Note: the PDK is modified. The flow below ran on IHP SG13G2 with a modified .lib file, in which the cells' delays, pin capacitances and power were randomly rescaled. The results are therefore not those of the original IHP SG13G2. The other PDK files (.lef, .gds, wire RC) are unchanged.

File: config.mk
export PLATFORM = ihp-sg13g2
export DESIGN_NAME = control_unit_fsm_flat
export DESIGN_NICKNAME = d
export VERILOG_FILES = /design/src/rtl/ctrl_pkg.sv /design/src/rtl/control_unit_fsm_if.sv /design/src/rtl/ctrl_decoder.sv /design/src/rtl/control_unit_fsm.sv /design/src/flat_wrapper.sv
export SDC_FILE = /design/constraint.sdc
export NUM_CORES = 1
export LEC_CHECK = 0
export ABC_AREA = 0
export BUFFER_PORTS_ARGS = -buffer_cell sg13g2_buf_4
export CORE_MARGIN = 24
export CORE_UTILIZATION = 60
export DETAILED_ROUTE_END_ITERATION = 7
export LIB_FILES = /design/modified/sg13g2_stdcell_typ_1p20V_25C.lib
export PLACE_DENSITY = 0.87
export REMOVE_ABC_BUFFERS = 1
export SLEW_MARGIN = 15
export SYNTH_ARGS = -nofsm -noshare
export SYNTH_HDL_FRONTEND = slang
export SYNTH_SLANG_ARGS = --single-unit
File: constraint.sdc
create_clock -name clk -period 2.57 [get_ports clk]
set_clock_uncertainty 0.2 [all_clocks]
set_input_delay 0.514 -clock clk [delete_from_list [all_inputs] [get_ports clk]]
set_output_delay 0.514 -clock clk [all_outputs]
set_load 0.02 [all_outputs]
File: src/rtl/ctrl_pkg.sv
// ----------------------------------------------------------------------------
// ctrl_pkg
// Shared definitions for the multicycle RISC-V control unit:
//   - opcode constants for every instruction class the unit recognises
//   - alu_cmd encodings driven towards the datapath ALU
//   - phase and run/halt state enumerations
//   - decode_t: the decoder's output record, consumed by the top-level FSM
// ----------------------------------------------------------------------------
package ctrl_pkg;

    // Opcodes (instr[6:0])
    localparam logic [6:0] OP_RTYPE  = 7'b0110011;
    localparam logic [6:0] OP_IALU   = 7'b0010011;
    localparam logic [6:0] OP_LOAD   = 7'b0000011;
    localparam logic [6:0] OP_STORE  = 7'b0100011;
    localparam logic [6:0] OP_BRANCH = 7'b1100011;
    localparam logic [6:0] OP_JAL    = 7'b1101111;
    localparam logic [6:0] OP_BUBBLE = 7'b0000000;

    // ALU commands. FUNCT hands the choice of operation to the datapath,
    // which decodes funct3/funct7 itself. Other codes are reserved.
    localparam logic [3:0] ALU_ADD   = 4'd0;
    localparam logic [3:0] ALU_SUB   = 4'd1;
    localparam logic [3:0] ALU_FUNCT = 4'd15;

    // One datapath instruction spans the four phases below.
    typedef enum logic [1:0] {
        PH_IF = 2'd0,
        PH_ID = 2'd1,
        PH_EX = 2'd2,
        PH_WB = 2'd3
    } phase_e;

    typedef enum logic {
        RUN  = 1'b0,
        HALT = 1'b1
    } state_e;

    // Decoded view of one opcode. rf_we / d_mem_we are write intents that
    // only reach the outputs during the WB phase.
    typedef struct packed {
        logic       legal;
        logic       bubble;
        logic       rf_we;
        logic       d_mem_we;
        logic       alu_src;
        logic       rf_src;
        logic       pc_src;
        logic [3:0] alu_cmd;
    } decode_t;

endpackage

File: src/rtl/control_unit_fsm_if.sv
// ----------------------------------------------------------------------------
// control_unit_fsm_if
// Bundle between the control unit and the datapath.
//   opcode   : instruction opcode exported by the datapath
//   d_mem_we : data-memory write enable
//   rf_we    : register-file write enable
//   alu_src  : 0 = register B operand, 1 = immediate
//   pc_src   : 1 = PC takes PC+imm
//   rf_src   : 0 = ALU result, 1 = memory data written to the register file
//   alu_cmd  : ALU command (ctrl_pkg ALU_* encodings)
//   phase    : current phase 0..3 (IF, ID, EX, WB)
//   illegal  : sticky illegal-opcode flag
//   retired  : saturating count of retired non-bubble instructions
// Modports: master = control unit, slave = datapath.
// ----------------------------------------------------------------------------
interface control_unit_fsm_if #(
    parameter int CNT_W = 32
);
    logic [6:0]       opcode;
    logic             d_mem_we;
    logic             rf_we;
    logic             alu_src;
    logic             pc_src;
    logic             rf_src;
    logic [3:0]       alu_cmd;
    logic [1:0]       phase;
    logic             illegal;
    logic [CNT_W-1:0] retired;

    modport master (
        input  opcode,
        output d_mem_we, rf_we, alu_src, pc_src, rf_src, alu_cmd,
        output phase, illegal, retired
    );

    modport slave (
        output opcode,
        input  d_mem_we, rf_we, alu_src, pc_src, rf_src, alu_cmd,
        input  phase, illegal, retired
    );
endinterface

File: src/rtl/ctrl_decoder.sv
// ----------------------------------------------------------------------------
// ctrl_decoder
// Purely combinational opcode decoder.
//   opcode : instruction opcode
//   dec    : decoded control record (legal, bubble, write intents, muxes, alu)
// Anything not listed below is illegal; the bubble opcode is legal but does
// nothing and is not counted as a retired instruction.
// ----------------------------------------------------------------------------
module ctrl_decoder
    import ctrl_pkg::*;
(
    input  logic [6:0] opcode,
    output decode_t    dec
);

    always_comb begin
        dec         = '0;
        dec.alu_cmd = ALU_ADD;
        dec.legal   = 1'b1;
        unique case (opcode)
            OP_RTYPE: begin
                dec.rf_we   = 1'b1;
                dec.alu_cmd = ALU_FUNCT;
            end
            OP_IALU: begin
                dec.rf_we   = 1'b1;
                dec.alu_src = 1'b1;
                dec.alu_cmd = ALU_FUNCT;
            end
            OP_LOAD: begin
                dec.rf_we   = 1'b1;
                dec.alu_src = 1'b1;
                dec.rf_src  = 1'b1;
            end
            OP_STORE: begin
                dec.d_mem_we = 1'b1;
                dec.alu_src  = 1'b1;
            end
            OP_BRANCH: begin
                // The datapath resolves the branch from the ALU flags, so
                // pc_src stays low here.
                dec.alu_cmd = ALU_SUB;
            end
            OP_JAL: begin
                // Link register write is not supported: jump only.
                dec.pc_src = 1'b1;
            end
            OP_BUBBLE: begin
                dec.bubble = 1'b1;
            end
            default: begin
                dec.legal = 1'b0;
            end
        endcase
    end

endmodule

File: src/rtl/control_unit_fsm.sv
// ----------------------------------------------------------------------------
// control_unit_fsm
// Multicycle control unit for a RISC-V datapath. Each instruction takes four
// clk cycles (IF, ID, EX, WB). The opcode is sampled only on the edge that
// leaves IF; the decoded controls then hold for ID..WB and clear on the edge
// back into IF. Write enables are exposed during WB only, for exactly one
// cycle. An illegal opcode raises a sticky flag and halts the unit with all
// controls low and phase frozen at ID until reset.
//   clk  : system clock, rising edge
//   rst  : synchronous active-high reset
//   bus  : control_unit_fsm_if master modport (opcode in, controls out)
// ----------------------------------------------------------------------------
module control_unit_fsm
    import ctrl_pkg::*;
#(
    parameter int CNT_W = 32
) (
    input  logic                  clk,
    input  logic                  rst,
    control_unit_fsm_if.master    bus
);

    localparam logic [CNT_W-1:0] RETIRED_MAX = {CNT_W{1'b1}};

    decode_t dec;

    state_e           state_reg;
    phase_e           phase_reg;
    logic             rf_we_reg;
    logic             d_mem_we_reg;
    logic             alu_src_reg;
    logic             pc_src_reg;
    logic             rf_src_reg;
    logic [3:0]       alu_cmd_reg;
    logic             illegal_reg;
    logic [CNT_W-1:0] retired_reg;

    // Write intents captured at decode; they are only copied onto the
    // visible enables when entering WB.
    logic             rf_we_pend_reg;
    logic             d_mem_we_pend_reg;
    // Set when the instruction in flight should bump the retired counter.
    logic             count_reg;

    ctrl_decoder u_decoder (
        .opcode (bus.opcode),
        .dec    (dec)
    );

    always_ff @(posedge clk) begin
        if (rst) begin
            state_reg         <= RUN;
            phase_reg         <= PH_IF;
            rf_we_reg         <= 1'b0;
            d_mem_we_reg      <= 1'b0;
            alu_src_reg       <= 1'b0;
            pc_src_reg        <= 1'b0;
            rf_src_reg        <= 1'b0;
            alu_cmd_reg       <= ALU_ADD;
            illegal_reg       <= 1'b0;
            retired_reg       <= '0;
            rf_we_pend_reg    <= 1'b0;
            d_mem_we_pend_reg <= 1'b0;
            count_reg         <= 1'b0;
        end else if (state_reg == RUN) begin
            unique case (phase_reg)
                PH_IF: begin
                    phase_reg <= PH_ID;
                    if (!dec.legal) begin
                        // Controls are already low here (cleared entering
                        // IF); force them anyway so HALT is self-evidently
                        // quiet.
                        state_reg         <= HALT;
                        illegal_reg       <= 1'b1;
                        alu_src_reg       <= 1'b0;
                        pc_src_reg        <= 1'b0;
                        rf_src_reg        <= 1'b0;
                        alu_cmd_reg       <= ALU_ADD;
                        rf_we_pend_reg    <= 1'b0;
                        d_mem_we_pend_reg <= 1'b0;
                        count_reg         <= 1'b0;
                    end else begin
                        alu_src_reg       <= dec.alu_src;
                        pc_src_reg        <= dec.pc_src;
                        rf_src_reg        <= dec.rf_src;
                        alu_cmd_reg       <= dec.alu_cmd;
                        rf_we_pend_reg    <= dec.rf_we;
                        d_mem_we_pend_reg <= dec.d_mem_we;
                        count_reg         <= !dec.bubble;
                    end
                end
                PH_ID: begin
                    phase_reg <= PH_EX;
                end
                PH_EX: begin
                    phase_reg    <= PH_WB;
                    rf_we_reg    <= rf_we_pend_reg;
                    d_mem_we_reg <= d_mem_we_pend_reg;
                end
                PH_WB: begin
                    phase_reg         <= PH_IF;
                    rf_we_reg         <= 1'b0;
                    d_mem_we_reg      <= 1'b0;
                    alu_src_reg       <= 1'b0;
                    pc_src_reg        <= 1'b0;
                    rf_src_reg        <= 1'b0;
                    alu_cmd_reg       <= ALU_ADD;
                    rf_we_pend_reg    <= 1'b0;
                    d_mem_we_pend_reg <= 1'b0;
                    count_reg         <= 1'b0;
                    if (count_reg && (retired_reg != RETIRED_MAX)) begin
                        retired_reg <= retired_reg + CNT_W'(1);
                    end
                end
                default: begin
                    phase_reg <= PH_IF;
                end
            endcase
        end
        // HALT: every register holds; only rst leaves this state.
    end

    assign bus.d_mem_we = d_mem_we_reg;
    assign bus.rf_we    = rf_we_reg;
    assign bus.alu_src  = alu_src_reg;
    assign bus.pc_src   = pc_src_reg;
    assign bus.rf_src   = rf_src_reg;
    assign bus.alu_cmd  = alu_cmd_reg;
    assign bus.phase    = phase_reg;
    assign bus.illegal  = illegal_reg;
    assign bus.retired  = retired_reg;

endmodule

File: src/flat_wrapper.sv
// flat-port wrapper written by rule: the top's interface ports become plain ports
module control_unit_fsm_flat import ctrl_pkg::*;
#(
    parameter int CNT_W = 32
)
  (clk, rst, bus_opcode, bus_d_mem_we, bus_rf_we, bus_alu_src, bus_pc_src, bus_rf_src, bus_alu_cmd, bus_phase, bus_illegal, bus_retired);
  control_unit_fsm_if #(.CNT_W(CNT_W)) bus_i ();
  input  logic clk;
  input  logic rst;
  input wire logic [$bits(bus_i.opcode)-1:0] bus_opcode;
  output wire logic [$bits(bus_i.d_mem_we)-1:0] bus_d_mem_we;
  output wire logic [$bits(bus_i.rf_we)-1:0] bus_rf_we;
  output wire logic [$bits(bus_i.alu_src)-1:0] bus_alu_src;
  output wire logic [$bits(bus_i.pc_src)-1:0] bus_pc_src;
  output wire logic [$bits(bus_i.rf_src)-1:0] bus_rf_src;
  output wire logic [$bits(bus_i.alu_cmd)-1:0] bus_alu_cmd;
  output wire logic [$bits(bus_i.phase)-1:0] bus_phase;
  output wire logic [$bits(bus_i.illegal)-1:0] bus_illegal;
  output wire logic [$bits(bus_i.retired)-1:0] bus_retired;
  assign bus_i.opcode = bus_opcode;
  assign bus_d_mem_we = bus_i.d_mem_we;
  assign bus_rf_we = bus_i.rf_we;
  assign bus_alu_src = bus_i.alu_src;
  assign bus_pc_src = bus_i.pc_src;
  assign bus_rf_src = bus_i.rf_src;
  assign bus_alu_cmd = bus_i.alu_cmd;
  assign bus_phase = bus_i.phase;
  assign bus_illegal = bus_i.illegal;
  assign bus_retired = bus_i.retired;
  control_unit_fsm #(.CNT_W(CNT_W)) u_core (.clk(clk), .rst(rst), .bus(bus_i));
endmodule
File: ihp-sg13g2_excerpts/config.mk
# Some lines of ihp-sg13g2/config.mk
# The design's config.mk overrides what is set with ?=.
export DONT_USE_CELLS += \
sg13g2_lgcp_1 \
sg13g2_sighold \
sg13g2_slgcp_1 \
sg13g2_dfrbp_2
export IO_PLACER_V ?= Metal2
export IO_PLACER_H ?= Metal3
export MIN_ROUTING_LAYER    ?= Metal2
export MAX_ROUTING_LAYER    ?= Metal5
File: ihp-sg13g2_excerpts/tech.lef
# Some lines of ihp-sg13g2/lef/sg13g2_tech.lef
LAYER Metal1
  TYPE ROUTING ;
  DIRECTION HORIZONTAL ;
  PITCH 0.42 ;
  WIDTH 0.16 ;
END Metal1
LAYER Metal2
  TYPE ROUTING ;
  DIRECTION VERTICAL ;
  PITCH 0.48 ;
  WIDTH 0.20 ;
END Metal2
LAYER Metal3
  TYPE ROUTING ;
  DIRECTION HORIZONTAL ;
  PITCH 0.42 ;
  WIDTH 0.20 ;
END Metal3
LAYER Metal4
  TYPE ROUTING ;
  DIRECTION VERTICAL ;
  PITCH 0.48 ;
  WIDTH 0.20 ;
END Metal4
LAYER Metal5
  TYPE ROUTING ;
  DIRECTION HORIZONTAL ;
  PITCH 0.42 ;
  WIDTH 0.20 ;
END Metal5
# Some lines of ihp-sg13g2/lef/sg13g2_stdcell.lef
SITE CoreSite
  CLASS CORE ;
  SIZE 0.48 BY 3.78 ;
END CoreSite
File: ihp-sg13g2_excerpts/setRC.tcl
# Some lines of ihp-sg13g2/setRC.tcl
# kohm/um and pF/um, for estimates until the routed wires are extracted.
set_layer_rc -layer Metal2 -resistance 2.53519E-03 -capacitance 1.69121E-04
set_layer_rc -layer Metal3 -resistance 1.54329E-03 -capacitance 1.82832E-04
set_layer_rc -layer Metal4 -resistance 6.31424E-04 -capacitance 1.66454E-04
set_layer_rc -layer Metal5 -resistance 6.84051E-04 -capacitance 8.57431E-05
set_wire_rc -signal -resistance 2.07259E-03 -capacitance 1.73072E-04
set_wire_rc -clock -resistance 2.48603E-03 -capacitance 1.44812E-04
File: ihp-sg13g2_excerpts/modified/cells.lib
/* modified .lib: these are not the original PDK's values */
/* Excerpt of the modified library that the flow read. It holds, for a selection of cell families,
   the type with the most instances after synthesis of the first run. It also covers part of the
   worst setup path after layout of the first run. Delay tables are given for some arcs of that
   path, cut to the rows and columns near its slews and loads. Where several tables fit an arc's
   edges, the slowest sets its delay; tables that set no delay on this path are left out. Further
   tables are examples, with their first few index points only. Everything else is left out. */
/* /design/modified/sg13g2_stdcell_typ_1p20V_25C.lib (modified) */
library (sg13g2_stdcell_typ_1p20V_25C) {
  delay_model : table_lookup;
  capacitive_load_unit (1,pf);
  leakage_power_unit : "1pW";
  time_unit : "1ns";
  voltage_unit : "1V";
  nom_voltage : 1.2;
  power_lut_template (POWER_7x7ds1) {
    variable_1 : input_transition_time;
    variable_2 : total_output_net_capacitance;
  }
  lu_table_template (TIMING_DELAY_7x7ds1) {
    variable_1 : input_net_transition;
    variable_2 : total_output_net_capacitance;
  }
  power_lut_template (passive_POWER_7x1ds1) {
    variable_1 : input_transition_time;
  }
  cell (sg13g2_a21oi_1) {
    area : 9.072;
    cell_leakage_power : 54.949;
    pin (Y) {
      direction : "output";
      function : "!((A1*A2)+B1)";
      max_capacitance : 0.3;
      timing () {
        related_pin : "A1";
        timing_sense : negative_unate;
        timing_type : combinational;
        cell_rise (TIMING_DELAY_7x7ds1) {
          index_1 ("0.0186, 0.0966");
          index_2 ("0.001, 0.0234");
          values ( \
            "0.0431574, 0.164407", \
            "0.066836, 0.194269" \
          );
        }
      }
    }
    pin (A1) {
      direction : "input";
      capacitance : 0.00283308;
      rise_capacitance : 0.00280676;
      fall_capacitance : 0.0028594;
    }
    pin (A2) {
      direction : "input";
      capacitance : 0.00286652;
      rise_capacitance : 0.00291007;
      fall_capacitance : 0.00282297;
    }
    pin (B1) {
      direction : "input";
      capacitance : 0.00270559;
      rise_capacitance : 0.00277187;
      fall_capacitance : 0.00263932;
    }
  }
  cell (sg13g2_and2_1) {
    area : 9.072;
    cell_leakage_power : 75.6855;
    pin (X) {
      direction : "output";
      function : "(A*B)";
      max_capacitance : 0.3;
    }
    pin (A) {
      direction : "input";
      capacitance : 0.00185607;
      rise_capacitance : 0.00185739;
      fall_capacitance : 0.00185474;
    }
    pin (B) {
      direction : "input";
      capacitance : 0.00185137;
      rise_capacitance : 0.00189033;
      fall_capacitance : 0.0018124;
    }
  }
  cell (sg13g2_and4_1) {
    area : 14.5152;
    pin (X) {
      direction : "output";
      function : "(A*B*C*D)";
      max_capacitance : 0.3;
      timing () {
        related_pin : "B";
        timing_sense : positive_unate;
        timing_type : combinational;
        cell_rise (TIMING_DELAY_7x7ds1) {
          index_1 ("0.0966, 0.174");
          index_2 ("0.001, 0.0234, 0.039");
          values ( \
            "0.131919, 0.202058, 0.240226", \
            "0.15167, 0.223037, 0.26136" \
          );
        }
      }
    }
    pin (A) {
      direction : "input";
      capacitance : 0.00172993;
      rise_capacitance : 0.00172017;
      fall_capacitance : 0.00173969;
    }
    pin (B) {
      direction : "input";
      capacitance : 0.00182193;
      rise_capacitance : 0.00184709;
      fall_capacitance : 0.00179676;
    }
    pin (C) {
      direction : "input";
      capacitance : 0.00181857;
      rise_capacitance : 0.00185053;
      fall_capacitance : 0.00178661;
    }
    pin (D) {
      direction : "input";
      capacitance : 0.00182438;
      rise_capacitance : 0.00186323;
      fall_capacitance : 0.00178552;
    }
  }
  cell (sg13g2_buf_1) {
    area : 7.2576;
    cell_leakage_power : 48.5395;
    pin (X) {
      direction : "output";
      function : "A";
      max_capacitance : 0.3;
      timing () {
        related_pin : "A";
        timing_sense : positive_unate;
        timing_type : combinational;
        cell_fall (TIMING_DELAY_7x7ds1) {
          index_1 ("0.0966, 0.174, 0.3294");
          index_2 ("0.0234, 0.039");
          values ( \
            "0.179091, 0.223127", \
            "0.205965, 0.250138", \
            "0.245182, 0.289236" \
          );
        }
      }
    }
    pin (A) {
      direction : "input";
      capacitance : 0.00172018;
      rise_capacitance : 0.00174247;
      fall_capacitance : 0.00169788;
    }
  }
  cell (sg13g2_dfrbpq_1) {
    area : 48.9888;
    cell_leakage_power : 204.206;
    pin (Q) {
      direction : "output";
      function : "IQ";
      max_capacitance : 0.3;
      timing () {
        related_pin : "CLK";
        timing_sense : non_unate;
        timing_type : rising_edge;
        cell_rise (TIMING_DELAY_7x7ds1) {
          index_1 ("0.0186, 0.0966, 0.174");
          index_2 ("0.001, 0.0234");
          values ( \
            "0.211021, 0.299101", \
            "0.261742, 0.350598", \
            "0.296395, 0.385088" \
          );
        }
      }
    }
    pin (CLK) {
      direction : "input";
      capacitance : 0.00188338;
      rise_capacitance : 0.00201916;
      fall_capacitance : 0.00172498;
      internal_power () {
        rise_power (passive_POWER_7x1ds1) {
          index_1 ("0.0186, 0.0966, 0.174");
          values ( \
            "0.0109363, 0.0105539, 0.01058" \
          );
        }
      }
    }
    pin (D) {
      direction : "input";
      capacitance : 0.000965342;
      rise_capacitance : 0.00095848;
      fall_capacitance : 0.00097221;
    }
    pin (RESET_B) {
      direction : "input";
      capacitance : 0.00345893;
      rise_capacitance : 0.00346568;
      fall_capacitance : 0.0034533;
    }
    ff (IQ,IQN) {
      clear : "RESET_B'";
      clocked_on : "CLK";
      next_state : "D";
    }
  }
  cell (sg13g2_inv_1) {
    area : 5.4432;
    cell_leakage_power : 54.1828;
    pin (Y) {
      direction : "output";
      function : "!(A)";
      max_capacitance : 0.3;
      timing () {
        related_pin : "A";
        timing_sense : negative_unate;
        timing_type : combinational;
        cell_rise (TIMING_DELAY_7x7ds1) {
          index_1 ("0.0186, 0.0966");
          index_2 ("0.001, 0.0234");
          values ( \
            "0.0187139, 0.0772562", \
            "0.0362484, 0.115915" \
          );
        }
      }
    }
    pin (A) {
      direction : "input";
      capacitance : 0.00189252;
      rise_capacitance : 0.00192667;
      fall_capacitance : 0.00185837;
    }
  }
  cell (sg13g2_mux2_1) {
    area : 18.144;
    cell_leakage_power : 157.657;
    pin (X) {
      direction : "output";
      function : "(!S*A0)+(S*A1)";
      max_capacitance : 0.3;
      timing () {
        related_pin : "S";
        timing_sense : negative_unate;
        timing_type : combinational;
        when : "(A0 * !A1)";
        cell_fall (TIMING_DELAY_7x7ds1) {
          index_1 ("0.0966, 0.174, 0.3294, 0.6408");
          index_2 ("0.001, 0.0234");
          values ( \
            "0.134154, 0.185638", \
            "0.150747, 0.202139", \
            "0.17455, 0.226015", \
            "0.209365, 0.260849" \
          );
        }
      }
      internal_power () {
        related_pin : "S";
        rise_power (POWER_7x7ds1) {
          index_1 ("0.0186, 0.0966, 0.174");
          index_2 ("0.001, 0.0234");
          values ( \
            "0.0127075, 0.0132403", \
            "0.0125796, 0.0130854", \
            "0.0125359, 0.0129426" \
          );
        }
      }
    }
    pin (A0) {
      direction : "input";
      capacitance : 0.00275274;
      rise_capacitance : 0.00279478;
      fall_capacitance : 0.0027107;
    }
    pin (A1) {
      direction : "input";
      capacitance : 0.00285576;
      rise_capacitance : 0.00289763;
      fall_capacitance : 0.0028139;
    }
    pin (S) {
      direction : "input";
      capacitance : 0.00499981;
      rise_capacitance : 0.00504562;
      fall_capacitance : 0.00495399;
    }
  }
  cell (sg13g2_nand2_1) {
    area : 7.2576;
    cell_leakage_power : 52.8096;
    pin (Y) {
      direction : "output";
      function : "!(A*B)";
      max_capacitance : 0.3;
    }
    pin (A) {
      direction : "input";
      capacitance : 0.00193357;
      rise_capacitance : 0.00196152;
      fall_capacitance : 0.00190563;
    }
    pin (B) {
      direction : "input";
      capacitance : 0.00199534;
      rise_capacitance : 0.00207434;
      fall_capacitance : 0.00191633;
    }
  }
  cell (sg13g2_nand4_1) {
    area : 10.8864;
    pin (Y) {
      direction : "output";
      function : "!(A*B*C*D)";
      max_capacitance : 0.3;
      timing () {
        related_pin : "D";
        timing_sense : negative_unate;
        timing_type : combinational;
        cell_fall (TIMING_DELAY_7x7ds1) {
          index_1 ("0.0186, 0.0966");
          index_2 ("0.001, 0.0234, 0.039");
          values ( \
            "0.0887632, 0.279152, 0.41028", \
            "0.11641, 0.310284, 0.441798" \
          );
        }
      }
    }
    pin (A) {
      direction : "input";
      capacitance : 0.00192359;
      rise_capacitance : 0.00194465;
      fall_capacitance : 0.00190252;
    }
    pin (B) {
      direction : "input";
      capacitance : 0.00201693;
      rise_capacitance : 0.00208168;
      fall_capacitance : 0.00195217;
    }
    pin (C) {
      direction : "input";
      capacitance : 0.00202948;
      rise_capacitance : 0.00210274;
      fall_capacitance : 0.00195621;
    }
    pin (D) {
      direction : "input";
      capacitance : 0.00200956;
      rise_capacitance : 0.00209125;
      fall_capacitance : 0.00192787;
    }
  }
  cell (sg13g2_nor2_1) {
    area : 7.2576;
    cell_leakage_power : 67.168;
    pin (Y) {
      direction : "output";
      function : "!(A+B)";
      max_capacitance : 0.3;
      internal_power () {
        related_pin : "B";
        rise_power (POWER_7x7ds1) {
          index_1 ("0.0186, 0.0966, 0.174");
          index_2 ("0.001, 0.0234, 0.039");
          values ( \
            "0.00227585, 0.00270153, 0.00270408", \
            "0.00219086, 0.00244346, 0.00247965", \
            "0.00234786, 0.00242092, 0.00244032" \
          );
        }
      }
    }
    pin (A) {
      direction : "input";
      capacitance : 0.00249336;
      rise_capacitance : 0.00246999;
      fall_capacitance : 0.00251673;
    }
    pin (B) {
      direction : "input";
      capacitance : 0.00239363;
      rise_capacitance : 0.00245407;
      fall_capacitance : 0.00233318;
    }
  }
  cell (sg13g2_nor4_1) {
    area : 10.8864;
    pin (Y) {
      direction : "output";
      function : "!(A+B+C+D)";
      max_capacitance : 0.3;
      timing () {
        related_pin : "D";
        timing_sense : negative_unate;
        timing_type : combinational;
        cell_rise (TIMING_DELAY_7x7ds1) {
          index_1 ("0.0966, 0.174");
          index_2 ("0.001, 0.0234");
          values ( \
            "0.0756349, 0.289266", \
            "0.0906422, 0.310677" \
          );
        }
      }
    }
    pin (A) {
      direction : "input";
      capacitance : 0.00244913;
      rise_capacitance : 0.00242097;
      fall_capacitance : 0.00247729;
    }
    pin (B) {
      direction : "input";
      capacitance : 0.00246246;
      rise_capacitance : 0.00245497;
      fall_capacitance : 0.00246994;
    }
    pin (C) {
      direction : "input";
      capacitance : 0.00243731;
      rise_capacitance : 0.00244866;
      fall_capacitance : 0.00242595;
    }
    pin (D) {
      direction : "input";
      capacitance : 0.00232272;
      rise_capacitance : 0.00239806;
      fall_capacitance : 0.0022474;
    }
  }
  cell (sg13g2_o21ai_1) {
    area : 9.072;
    cell_leakage_power : 93.7136;
    pin (Y) {
      direction : "output";
      function : "!((A1+A2)*B1)";
      max_capacitance : 0.3;
      timing () {
        related_pin : "A1";
        timing_sense : negative_unate;
        timing_type : combinational;
        cell_rise (TIMING_DELAY_7x7ds1) {
          index_1 ("0.0186, 0.0966");
          index_2 ("0.001, 0.0234");
          values ( \
            "0.051468, 0.172193", \
            "0.0734182, 0.197145" \
          );
        }
      }
    }
    pin (A1) {
      direction : "input";
      capacitance : 0.00269724;
      rise_capacitance : 0.00277134;
      fall_capacitance : 0.00262314;
    }
    pin (A2) {
      direction : "input";
      capacitance : 0.00267248;
      rise_capacitance : 0.00282203;
      fall_capacitance : 0.00252293;
    }
    pin (B1) {
      direction : "input";
      capacitance : 0.0025677;
      rise_capacitance : 0.0026397;
      fall_capacitance : 0.00249571;
    }
  }
  cell (sg13g2_or3_1) {
    area : 12.7008;
    cell_leakage_power : 49.9884;
    pin (X) {
      direction : "output";
      function : "(A+B+C)";
      max_capacitance : 0.3;
      timing () {
        related_pin : "A";
        timing_sense : positive_unate;
        timing_type : combinational;
        cell_rise (TIMING_DELAY_7x7ds1) {
          index_1 ("0.0186, 0.0966, 0.174");
          index_2 ("0.001, 0.0234");
          values ( \
            "0.0535818, 0.109724", \
            "0.0875169, 0.143986", \
            "0.110588, 0.167964" \
          );
        }
      }
    }
    pin (A) {
      direction : "input";
      capacitance : 0.00207538;
      rise_capacitance : 0.00208385;
      fall_capacitance : 0.00206693;
    }
    pin (B) {
      direction : "input";
      capacitance : 0.0020221;
      rise_capacitance : 0.0020515;
      fall_capacitance : 0.0019927;
    }
    pin (C) {
      direction : "input";
      capacitance : 0.00192246;
      rise_capacitance : 0.00199951;
      fall_capacitance : 0.00184542;
    }
  }
  cell (sg13g2_tiehi) {
    area : 7.2576;
    cell_leakage_power : 41.2269;
    pin (L_HI) {
      direction : "output";
      function : "1";
    }
  }
  cell (sg13g2_xnor2_1) {
    area : 14.5152;
    cell_leakage_power : 87.6452;
    pin (Y) {
      direction : "output";
      function : "!(A^B)";
      max_capacitance : 0.3;
      timing () {
        related_pin : "A";
        timing_sense : non_unate;
        timing_type : combinational;
        cell_rise (TIMING_DELAY_7x7ds1) {
          index_1 ("0.0186, 0.0966, 0.174");
          index_2 ("0.001, 0.0234, 0.039");
          values ( \
            "0.056028, 0.192007, 0.284637", \
            "0.0843959, 0.22514, 0.318145", \
            "0.102019, 0.253758, 0.347566" \
          );
        }
      }
    }
    pin (A) {
      direction : "input";
      capacitance : 0.00477852;
      rise_capacitance : 0.00480673;
      fall_capacitance : 0.00475031;
    }
    pin (B) {
      direction : "input";
      capacitance : 0.00432506;
      rise_capacitance : 0.00434317;
      fall_capacitance : 0.00430696;
    }
  }
}
(results with the modified .lib)
* The excerpt's cells in the synthesized netlist of the first run
** Instances and area
- dfrbpq_1 :: number 46, area 2253.5 µm²
- nor2_1 :: number 39, area 283.0 µm²
- a21oi_1 :: number 22, area 199.6 µm²
- o21ai_1 :: number 18, area 163.3 µm²
- mux2_1 :: number 16, area 290.3 µm²
- nand2_1 :: number 15, area 108.9 µm²
- buf_1 :: number 14, area 101.6 µm²
- or3_1 :: number 12, area 152.4 µm²
- inv_1 :: number 11, area 59.9 µm²
- and2_1 :: number 9, area 81.6 µm²
- and4_1 :: number 7, area 101.6 µm²
- nor4_1 :: number 7, area 76.2 µm²
- nand4_1 :: number 5, area 54.4 µm²
- xnor2_1 :: number 1, area 14.5 µm²
- tiehi :: number 1, area 7.3 µm²
- other types (16) :: number 66, area 718.2 µm²
- all cells :: number 289, area 4666.4 µm²

* Slew, load and delay along the final worst setup path of the first run
Extracted parasitics: loads include the wires, and delays are computed at the effective capacitance, not at the whole load.
** Launch
- Kind :: reg-to-reg
- Launch clock arrival :: 0.2665 ns
** Arcs
- dfrbpq_1 :: pins CLK->Q, transitions rise->rise, input wire delay 0.0000 ns, input transition 0.0455 ns, load 0.0192 pF, cell delay 0.3001 ns
- and4_1 :: pins B->X, transitions rise->rise, input wire delay 0.0002 ns, input transition 0.1154 ns, load 0.0111 pF, cell delay 0.1684 ns
- nand4_1 :: pins D->Y, transitions rise->fall, input wire delay 0.0001 ns, input transition 0.0577 ns, load 0.0176 pF, cell delay 0.2452 ns
- nand3b_1 :: pins A_N->Y, transitions fall->fall, input wire delay 0.0002 ns, input transition 0.2388 ns, load 0.0262 pF, cell delay 0.3134 ns
- buf_1 :: pins A->X, transitions fall->fall, input wire delay 0.0007 ns, input transition 0.2505 ns, load 0.0309 pF, cell delay 0.2462 ns
- nor4_1 :: pins D->Y, transitions fall->rise, input wire delay 0.0005 ns, input transition 0.1301 ns, load 0.0108 pF, cell delay 0.1763 ns
- mux2_1 :: pins S->X, transitions rise->fall, input wire delay 0.0002 ns, input transition 0.1879 ns, load 0.0023 pF, cell delay 0.1558 ns
** End of the path
- Data arrival time :: 1.8738 ns
- Required time :: 2.5090 ns
- Path slack :: 0.6352 ns

(results with the modified .lib)
==> summary.md, run 1 <==
| Metric | Value |
|---|---|
| Setup TNS | `0 ns` |
| Max-fanout violation count | `0` |
| Antenna Diode Count | `0` |
| CTS Buffer Depth | `2` |
| Yosys Warn Count | `1` |
| Reg2Reg Setup Slack | `around 0.64 ns` |
| Antenna violations before repair | `0` |
| WL final | `8629 um` |
| Worst setup SP type | `register` |
| RePlAce Congestion | `0.5045` |
| CTS tree | `built` |
| CTS Sinks | `46` |
| Status | `completed` |
| Worst slew pin tran | `0.3713 ns` |
| Fraction of layout cells with a size suffix above 1 | `17.86%` |
| Reg-to-Reg Start | `u_core.bus.retired[10]` |
| Synth Area per Inst | `16.15 um^2` |
| Mapped cell area | `0.004667 mm^2` |
| Most common cell after layout, fill and taps aside | `buf_4` |
| Worst-path clk slew | `0.06 ns` |
| Fin. max-slew vios | `0` |
| GRT Total Usage | `under 10%` |
| Clk Latency, worst-skew pair | `0.28 ns` |
| Layout Nets | `~400` |
| Die W | `136.2 um` |
| Worst Path Required | `between 2 and 3 ns` |
| Final setup violating endpoints | `0` |
| Max-cap violations | `0` |
| Total Power | `1281 uW` |
| Critical path class | `register to register` |
| Pleak | `between 0.07 and 0.08 uW` |
| # resized after CTS | `0` |
| I/O Buffers | `52` |
| Num CTS Buffers | `9` |
| Placeable core area | `0.007305 mm^2` |
| Most frequent cells in the layout | `buf_4, dfrbpq_1, tiehi` |
| Period Utilization, post-route | `75.28%` |
| # DRC | `0` |
| First-pass GRT wire length | `between 10000 and 15000 um` |
| Critical Path Sink | `u_core.bus.retired[21]` |
| GR Overflow Total | `0` |
| Largest net degree at the start of global routing | `9` |
| DP Area | `0.005668 mm^2` |
| Vias per cell | `5.783` |
| Crit path from | `u_core.bus.retired[10]` |
| Post-CTS Setup Bufs | `0` |
| Final hold viol count | `0` |
| # hold bufs at CTS | `0` |
| Ports | `53` |
| Starting Density | `63.88%` |
| Register area share after synthesis | `48.29%` |
| Full die area | `0.01855 mm^2` |
| Post-Synthesis Cells | `289` |
| Layout area overhead | `24.65%` |
| Peak VDD IR | `0.001557 V` |
| Worst min path class | `register to register` |
| Library cells used by synthesis | `31` |
| Synth Register Bits | `46` |
| PwrDens | `220.1 mW/mm^2` |
| Crit-path max FO | `8` |
| Critical R2R Capture | `u_core.bus.retired[21]` |
| FP Rows | `22` |
| Well Taps | `0` |
| Drt pass-1 iters | `4` |
| Max reg flops | `32` |
| Via count | `around 2300` |
| Post-DP HPWL | `approximately 6900 um` |
| Clk root buf | `buf_4` |
| Unrepaired setup endpoints after global routing | `false` |
| Routed len/inst | `between 20 and 25 um` |
| Fmax | `approximately 520 MHz` |
| R2R cell count | `6` |
| Design area | `0.005817 mm^2` |
| Signal arrival time at the worst endpoint | `1.87 ns` |
| CP Capture Type | `register` |
| H-tree depth | `3` |
| Vias in the first global route | `2300` |
| DRT iter0 DRCs | `90` |
| Die height | `136.2 um` |
| Min Tclk post-route | `1.935 ns` |
| ANT nets after route | `0` |
| Slew Limit Headroom | `85.19%` |
==> synth_stat cells (all sizes together) <==
library cell	n	share of area, %
dfrbpq	46	48
nor2	40	6.3
a21oi	22	4.3
buf	19	3.9
nor3	18	4.1
o21ai	18	3.5
mux2	16	6.2
nand2	15	2.3
nor2b	12	2.4
or3	12	3.3
inv	11	1.3
nand3	11	2.1
and2	9	1.7
nor4	8	2.1
a22oi	7	1.6
and4	7	2.2
nand4	5	1.2
nand3b	4	1.1
nand2b	3	0.58
and3	2	0.54
a21o	1	0.27
or2	1	0.19
tiehi	1	0.16
xnor2	1	0.31
==> layer usage <==
| layer | global-route usage, % | up-vias | routed length [um] |
|---|---|---|---|
| Metal3 | 10.77 | 39 | 3956 |
| Metal4 | 0 | 0 | 149 |
| Metal1 | - | 1206 | - |
| Metal2 | 16.95 | 1022 | 4523 |
| Metal5 | 0 | - | 0 |
==> logic make-up after synthesis <==
| kind of cell | Yosys count | share of synthesized area [%] |
|---|---|---|
| buf+inv | 30 | 5.171 |
| simple gates | 147 | 30.17 |
| mux | 16 | 6.221 |
| flops | 46 | 48.29 |
| compound gates | 48 | 9.676 |
| xor+xnor | 1 | 0.3111 |
| other cells | 1 | 0.1555 |
==> worst max-delay path, cell delays in order, from the launching register on <==
cell	delay [ns]
dfrbpq_1	0.30
and4_1	0.17
nand4_1	0.25
nand3b_1	0.31
buf_1	0.25
nor4_1	0.18
mux2_1	0.16
==> through the flow <==
stage / hold WS [ns] / setup slack [ns] / utilization [%] / std cells
global placement: 0.1399 / 0.7766 / 77.60 / 381
floorplan: 0.1284 / 0.7328 / - / 315
finish: 0.1592 / 0.6352 / 79.63 / 392
global route: 0.1897 / 0.4589 / 79.63 / 392
detailed placement: 0.1454 / 0.7042 / 77.60 / 381
CTS: 0.1657 / 0.6191 / 79.63 / 392
==> how the worst min path moves through the flow <==
stage / slack [ns] / start / depth (start not counted) / to
2_1_floorplan: 0.13 / u_core.count_reg / 2 / u_core.count_reg
3_3_place_gp: 0.14 / u_core.bus.illegal / 2 / u_core.bus.illegal
3_5_place_dp: 0.15 / u_core.bus.illegal / 2 / u_core.bus.illegal
4_1_cts: 0.17 / u_core.bus.illegal / 2 / u_core.bus.illegal
5_1_grt: 0.19 / u_core.bus.illegal / 2 / u_core.bus.illegal
6_report: 0.16 / u_core.bus.illegal / 2 / u_core.bus.illegal
==> area by class of cell <==
cell class              count  area (um^2)
fillers                   326         1488
inverters                  11        59.88
clock buffers              11        148.8
tie cells                  46        333.8
multi-input cells         212         2165
flip-flops and latches     46         2253
repair buffers             66        856.4
==> where the power goes <==
| group | switching, uW | internal [uW] |
|---|---|---|
| clock | 124 | 115 |
| sequential | 4.46 | 966 |
| combinational | 42.3 | 28.1 |
| total | 171 | 1110 |
Power figures use the tool's default switching activity.
==> run 2: changes to the inputs <==
--- a/config.mk
+++ b/config.mk
@@ -5,13 +5,13 @@
 export SDC_FILE = /design/constraint.sdc
 export NUM_CORES = 1
 export LEC_CHECK = 0
-export ABC_AREA = 0
+export ABC_AREA = 1
 export BUFFER_PORTS_ARGS = -buffer_cell sg13g2_buf_4
 export CORE_MARGIN = 24
-export CORE_UTILIZATION = 60
+export CORE_UTILIZATION = 50
 export DETAILED_ROUTE_END_ITERATION = 7
 export LIB_FILES = /design/modified/sg13g2_stdcell_typ_1p20V_25C.lib
-export PLACE_DENSITY = 0.87
+export PLACE_DENSITY = 0.77
 export REMOVE_ABC_BUFFERS = 1
 export SLEW_MARGIN = 15
 export SYNTH_ARGS = -nofsm -noshare
==> constraint.sdc (replaced) <==
create_clock -name clk -period 1.65 [get_ports clk]
set_clock_uncertainty 0.2 [all_clocks]
set_input_delay 0.33 -clock clk [delete_from_list [all_inputs] [get_ports clk]]
set_output_delay 0.33 -clock clk [all_outputs]
set_load 0.02 [all_outputs]
(results with the modified .lib)
==> summary.md, run 2 <==
| Metric | Value |
|---|---|
| Full die area | `0.02040 mm^2 (+10%)` |
| Fin worst setup slack | `-0.7525 ns (-1.388 ns)` |
| Routed len/inst | `22.26 um (+1.1%)` |
| Ports | `53 (unchanged)` |
| Failing checks | `setup timing` |
| Crit-path max FO | `5 (-3)` |
| Clk Latency, worst-skew pair | `0.27 ns (about the same)` |
| WL final | `10620 um (+23%)` |
| Placeable core area | `0.008578 mm^2 (+17%)` |
| Fraction of layout cells with a size suffix above 1 | `33.33% (+15 points)` |
| FP Rows | `24 (+9.1%)` |
| Largest delay share family, worst path | `simple AND/OR/NAND/NOR gates` |
| Fin. max-slew vios | `0 (unchanged)` |
| Crit path buf inv count | `3 (+2)` |
| CTS Buffer Depth | `2 (unchanged)` |
| Unrepaired setup endpoints after global routing | `true` |
| Area of the multi-input gates | `0.002148 mm^2 (-0.75%)` |
| First-pass GRT wire length | `15460 um (+9.4%)` |
| Slowest stage delay, CP | `0.29 ns (-0.02 ns)` |
| # DRC | `0 (unchanged)` |
| Worst setup SP type | `register` |
| GRT Total Usage | `6.784% (+0.033 points)` |
| Register area share after synthesis | `50.12% (+1.8 points)` |
| XOR/XNOR share of the synthesized area | `2.583% (+2.3 points)` |
| Via count | `2556 (+13%)` |
| Sequential cell area | `0.002259 mm^2 (+0.24%)` |
| DRT iter0 DRCs | `180 (+100%)` |
| Crit-path slowest cell | `dfrbpq_2` |
| H-tree depth | `3 (unchanged)` |
| Final setup violating endpoints | `32 (+32)` |
| Fillers | `325 (-0.31%)` |
| Status | `finished, violations left` |
| Most frequent cells in the layout | `buf_4, buf_1, tiehi` |
| Signal arrival time at the worst endpoint | `2.33 ns (+0.46 ns)` |
| Crit-path cells | `inv_8 -> nor4_2 -> nand3_1 -> nor4_2 -> nand3_1 -> nor3_2 -> nand4_1 -> nor2_1 -> nand4_1 -> nor3_2 -> nand2_2 -> o21ai_1 -> buf_2 -> buf_8 -> nor2_2 -> a21oi_2 -> nor2_1` |
| Critical path class | `register to register` |
| Min Tclk post-route | `2.402 ns (+0.4677 ns)` |
| GR Overflow Total | `0 (unchanged)` |
| Layout area overhead | `51.09%` |
| Synth top area cells | `dfrbpq_1, nor2_1, a21oi_1` |
| Fmax | `416.2 MHz (-19%)` |
| Starting Density | `52.41% (-11 points)` |
| Vias per cell | `5.358 (-7.3%)` |
| Final core utilization | `79.19% (-0.44 points)` |
| Period Utilization, post-route | `145.6% (+70 points)` |
| Yosys top cell area share | `50.12% (+1.8 points)` |
| Well Taps | `0 (unchanged)` |
| Multiplexer share of the synthesized area | `0% (-6.2 points)` |
| Pleak | `0.1028 uW (+40%)` |
| Post-synth top flop | `dfrbpq_1` |
| Yosys Warn Count | `1 (unchanged)` |
| Max-cap violations | `0 (unchanged)` |
| Post-Synthesis Cells | `303 (+4.8%)` |
| Num CTS Buffers | `9 (unchanged)` |
| Library cells used by synthesis | `27 (-13%)` |
| Layout Nets | `486 (+21%)` |
| Top-count cell post-synth | `nor2_1` |
| Design area | `0.006793 mm^2 (+17%)` |
| PwrDens | `298.7 mW/mm^2 (+36%)` |
| Post-DP HPWL | `7482 um (+8.9%)` |
| Compound-cell area share of the yosys netlist | `9.845% (+0.17 points)` |
| Worst min path class | `primary input to register` |
| ANT nets after route | `0 (unchanged)` |
| Largest family of logic cells by synthesized area | `simple AND/OR/NAND/NOR gates` |
| Max-fanout violation count | `0 (unchanged)` |
| Mapped cell area | `0.004496 mm^2 (-3.7%)` |
| Synth Register Bits | `46 (unchanged)` |
| I/O Buffers | `52 (unchanged)` |
| Worst slew pin tran | `0.2393 ns (-0.1320 ns)` |
| Setup TNS | `-22.31 ns (-22.31 ns)` |
| Slew Limit Headroom | `90.46% (+5.3 points)` |
| Most common cell after layout, fill and taps aside | `buf_4` |
| Antenna violations before repair | `0 (unchanged)` |
| Drt pass-1 iters | `4 (unchanged)` |
| Top cells by count, synth | `nor2_1, dfrbpq_1, inv_1` |
| Final hold viol count | `0 (unchanged)` |
| Max reg flops | `32 (unchanged)` |
| CP Capture Type | `register` |
| Peak VDD IR | `0.002789 V (+79%)` |
| RePlAce Congestion | `0.5365 (+6.3%)` |
| DP Area | `0.005911 mm^2 (+4.3%)` |
| Die W | `142.8 um (+4.9%)` |
| Hold WS | `0.03103 ns (-0.1282 ns)` |
| Vias in the first global route | `2480 (+7.8%)` |
| Largest net degree at the start of global routing | `9 (unchanged)` |
| Clk root buf | `buf_4` |
| Simple logic cell fraction of the synthesized area | `28.21% (-2.0 points)` |
| CTS Sinks | `46 (unchanged)` |
| Die height | `142.8 um (+4.9%)` |
| Antenna Diode Count | `0 (unchanged)` |
| Worst Path Required | `1.58 ns (-0.93 ns)` |
| Worst-path clk slew | `0.05 ns (about the same)` |
| Synth Area per Inst | `14.84 um^2 (-8.1%)` |
| Largest area contributor in the netlist | `dfrbpq_1` |
| CTS tree | `built` |
run 2: routing by layer:
| layer | part of all wire [%] | routed length (um) | vias up | global-route usage, % |
|---|---|---|---|---|
| Metal1 | - | - | 1324 | - |
| Metal3 | 39 | 4190 | 94 | 10.15 |
| Metal4 | 6.7 | 715 | 5 | 0.06903 |
| Metal2 | 53 | 5651 | 1133 | 17.83 |
| Metal5 | 0.55 | 58 | - | 0 |
run 2: report_power, final:
part	switching (uW)	total [uW]	internal (uW)
Combinational	77.7	122	43.9
Sequential	12.6	1530	1520
Clock	199	379	180
Total	290	2030	1740
run 2: through the flow:
step	std cells	setup WS (ns)	power, uW
3_3_place_gp	453	-0.4490	1661
6_report	477	-0.7525	2029
2_1_floorplan	337	-0.8647	1604
5_1_grt	477	-0.9844	2096
4_1_cts	474	-0.6178	2034
3_5_place_dp	453	-0.6512	1665
run 2: worst register-to-register path, stage by stage, from the launching register on:
cell and delay (ns):
dfrbpq_2 0.29, inv_8 0.03, nor4_2 0.13, nand3_1 0.15, nor4_2 0.14, nand3_1 0.15
nor3_2 0.08, nand4_1 0.10, nor2_1 0.07, nand4_1 0.16, nor3_2 0.09, nand2_2 0.06
o21ai_1 0.18, buf_2 0.19, buf_8 0.12, nor2_2 0.03, a21oi_2 0.06, nor2_1 0.03
run 2: worst paths after layout:
path,from,endpoint,slack [ns],depth (start not counted)
setup reg to reg,u_core.bus.retired[2],u_core.bus.retired[30],-0.75,17
hold / removal,rst,u_core.bus.retired[27],0.03,2
setup / recovery,u_core.bus.retired[2],u_core.bus.retired[30],-0.75,17
hold reg to reg,u_core.bus.illegal,u_core.bus.illegal,0.15,2
run 2: timing repair:
| action | CTS | global route |
|---|---|---|
| gates resized for setup | 41 | 54 |
| pin swaps | 19 | 18 |
| setup endpoints to repair | 32 | 32 |
| hold buffers | 0 | 1 |
| setup buffers | 11 | 2 |
| endpoints found under the hold margin | 0 | 1 |
run 2: cells by family after synthesis:
| group | Yosys count |
|---|---|
| buffers and inverters | 56 |
| other | 1 |
| XOR/XNOR | 8 |
| AND/OR/NAND/NOR | 144 |
| AO/OA/AOI/OAI | 48 |
| flip-flops | 46 |
run 2: final cells by class:
| cell class | instances | share of cell area (%) |
|---|---|---|
| Clock buffer | 11 | 2.190 |
| Inverter | 45 | 3.846 |
| Multi-Input combinational cell | 200 | 31.62 |
| Sequential cell | 46 | 33.25 |
| Tie cell | 46 | 4.915 |
| Timing Repair Buffer | 129 | 24.17 |
==> run 3: changes to the inputs <==
--- a/config.mk
+++ b/config.mk
@@ -8,12 +8,12 @@
 export ABC_AREA = 1
 export BUFFER_PORTS_ARGS = -buffer_cell sg13g2_buf_4
 export CORE_MARGIN = 24
-export CORE_UTILIZATION = 50
+export CORE_UTILIZATION = 52
 export DETAILED_ROUTE_END_ITERATION = 7
 export LIB_FILES = /design/modified/sg13g2_stdcell_typ_1p20V_25C.lib
-export PLACE_DENSITY = 0.77
+export PLACE_DENSITY = 0.78
 export REMOVE_ABC_BUFFERS = 1
-export SLEW_MARGIN = 15
 export SYNTH_ARGS = -nofsm -noshare
 export SYNTH_HDL_FRONTEND = slang
+export SYNTH_HIERARCHICAL = 1
 export SYNTH_SLANG_ARGS = --single-unit
(results with the modified .lib)
==> summary.md, run 3 <==
| Metric | Value |
|---|---|
| Max reg flops | `32 (unchanged)` |
| Reg-to-Reg Start | `u_core/bus.retired[1]` |
| Worst-path clk slew | `0.05 ns (about the same)` |
| Top-count cell post-synth | `nor2_1` |
| CTS Sinks | `48 (+4.3%)` |
| Num CTS Buffers | `9 (unchanged)` |
| Register area share after synthesis | `44.46% (-5.7 points)` |
| Starting Density | `53.39% (+0.98 points)` |
| Mapped cell area | `0.005289 mm^2 (+18%)` |
| Fin worst setup slack | `-0.6958 ns (+0.05666 ns)` |
| CTS tree | `built` |
| Final setup violating endpoints | `33 (+3.1%)` |
| Unrepaired setup endpoints after global routing | `true` |
| Top cells by count, synth | `nor2_1, dfrbpq_1, inv_1` |
| DRT iter0 DRCs | `175 (-2.8%)` |
| First-pass GRT wire length | `16600 um (+7.4%)` |
| Max-cap violations | `0 (unchanged)` |
| FP Rows | `26 (+8.3%)` |
| Synth top area cells | `dfrbpq_1, nor2_1, nor3_2` |
| Clk root buf | `buf_4` |
| Most common cell after layout, fill and taps aside | `buf_1` |
| Crit-path max FO | `6 (+1)` |
| Library cells used by synthesis | `26 (-3.7%)` |
| Peak VDD IR | `0.003171 V (+14%)` |
| Fraction of layout cells with a size suffix above 1 | `31.71% (-1.6 points)` |
| I/O Buffers | `52 (unchanged)` |
| Design area | `0.007294 mm^2 (+7.4%)` |
| Fin. max-slew vios | `0 (unchanged)` |
| Drt pass-1 iters | `4 (unchanged)` |
| Failing checks | `setup timing` |
| # hold bufs at CTS | `0 (unchanged)` |
| Vias in the first global route | `2715 (+9.5%)` |
| Final hold viol count | `0 (unchanged)` |
| Die W | `148.9 um (+4.2%)` |
| GRT Total Usage | `6.520% (-0.26 points)` |
| CTS Buffer Depth | `2 (unchanged)` |
| Slowest stage delay, CP | `0.26 ns (-0.03 ns)` |
| Fmax | `426.3 MHz (+2.4%)` |
| ANT nets after route | `0 (unchanged)` |
| Hold WS | `0.09095 ns (+0.05992 ns)` |
| Post-Synthesis Cells | `366 (+21%)` |
| WL final | `10810 um (+1.8%)` |
| H-tree depth | `3 (unchanged)` |
| Placeable core area | `0.009907 mm^2 (+15%)` |
| Worst slew pin tran | `0.2404 ns (+0.001104 ns)` |
| Worst setup SP type | `register` |
| Largest area contributor in the netlist | `dfrbpq_1` |
| Most Frequent Cell on Critical Path | `nand3_1` |
| Fillers | `466 (+43%)` |
| Die height | `148.9 um (+4.2%)` |
| Vias per cell | `5.065 (-5.5%)` |
| Synth Area per Inst | `14.45 um^2 (-2.6%)` |
| Crit-path cells | `nand2_2 -> nor4_2 -> nand3_1 -> nor4_2 -> nand3_1 -> nor4_2 -> nand3_1 -> nor4_2 -> nand3_1 -> nor3_1 -> nand3_1 -> nor3_2 -> nor2b_2 -> buf_8 -> nor2_2 -> nor2_2 -> nor2_2` |
| Min Tclk post-route | `2.346 ns (-0.05666 ns)` |
| Period Utilization, post-route | `142.2% (-3.4 points)` |
| Antenna Diode Count | `0 (unchanged)` |
| PwrDens | `283.9 mW/mm^2 (-4.9%)` |
| Critical path class | `register to register` |
| Worst min path class | `primary input to register` |
| Slew Limit Headroom | `90.41% (about the same)` |
| DP Area | `0.006726 mm^2 (+14%)` |
| # DRC | `0 (unchanged)` |
| Layout Nets | `566 (+16%)` |
| Yosys Warn Count | `5 (+4)` |
| Via count | `2811 (+10%)` |
| Largest net degree at the start of global routing | `9 (unchanged)` |
| Post-synth top flop | `dfrbpq_1` |
| Yosys top cell area share | `44.46% (-5.7 points)` |
| Status | `finished, violations left` |
| Ports | `53 (unchanged)` |
| Most frequent cells in the layout | `buf_1, buf_4, nor2_2` |
| Hold path start | `rst` |
| Well Taps | `0 (unchanged)` |
| Routed len/inst | `19.47 um (-13%)` |
| Worst Path Required | `1.57 ns (about the same)` |
| Layout area overhead | `37.91%` |
| Crit-path slowest cell | `dfrbpq_1` |
| Signal arrival time at the worst endpoint | `2.26 ns (-0.07 ns)` |
| Synth Register Bits | `48 (+4.3%)` |
| Crit path from | `u_core/bus.retired[1]` |
| Max-fanout violation count | `0 (unchanged)` |
| RePlAce Congestion | `0.5225 (-2.6%)` |
| Post-DP HPWL | `8219 um (+9.8%)` |
| CP Capture Type | `register` |
| Full die area | `0.02216 mm^2 (+8.6%)` |
| Clk Latency, worst-skew pair | `0.28 ns (about the same)` |
| GR Overflow Total | `0 (unchanged)` |
| Pleak | `0.1345 uW (+31%)` |
| Worst slack, placed | `-0.5823 ns (+0.06891 ns)` |
| Antenna violations before repair | `0 (unchanged)` |
-- run 3: worst max-delay path, delay by kind of cell, from the launching register on --
| kind | cells | cell delay [ns] |
|---|---|---|
| flip-flops | 1 | 0.26 |
| AND/OR/NAND/NOR | 16 | 1.60 |
| buffers and inverters | 1 | 0.13 |
-- run 3: cells by family after synthesis --
group | synth area share, %
simple gates | 41.20
other cells | 0.1372
xor+xnor | 1.647
buf+inv | 8.782
flops | 44.46
compound gates | 3.774
-- run 3: power by group --
part	total, uW	switching (uW)	internal (uW)
Sequential	1580	8.92	1580
Clock	363	202	161
Combinational	123	76.4	46.5
Total	2070	287	1780
-- run 3: timing repair --
item | in CTS | in global routing
pin swaps | 13 | 15
resized for setup | 18 | 34
setup buffers | 8 | 18
endpoints found under the setup margin | 32 | 32
hold endpoints to repair | 0 | 0
-- run 3: final cells by class --
type,count,area [um^2],area share (%)
sequential,48,2357,32.31
clock buffer,9,130.6,1.791
tie,48,348.4,4.776
inverter,48,272.2,3.731
multi-input combinational,255,2611,35.80
timing repair buffer,147,1575,21.59
-- run 3: path summary, 6_finish.rpt --
check                            to  slack, ns  depth (start not counted)
max reg2reg  u_core/bus.retired[25]      -0.70                         17
min          u_core/bus.retired[15]       0.09                          3
min reg2reg  u_core/bus.retired[30]       0.16                          2
max          u_core/bus.retired[25]      -0.70                         17
-- run 3: per-stage QoR --
step                power [uW]  setup TNS [ns]  instances  util, %
floorplan                 1669          -25.04        399        -
global placement          1723          -14.26        523    67.89
detailed placement        1725          -17.21        523    67.89
CTS                       2077          -17.58        538    70.71
global route              2148          -27.82        555    73.63
finish                    2071          -21.80        555    73.63
-- run 3: per-layer routing --
metal / global-route usage, % / up-vias / routed length, um
Metal1: - / 1537 / -
Metal3: 9.660 / 77 / 4191
Metal5: 0 / - / 0
Metal2: 17.19 / 1197 / 6257
Metal4: 0.1262 / 0 / 357
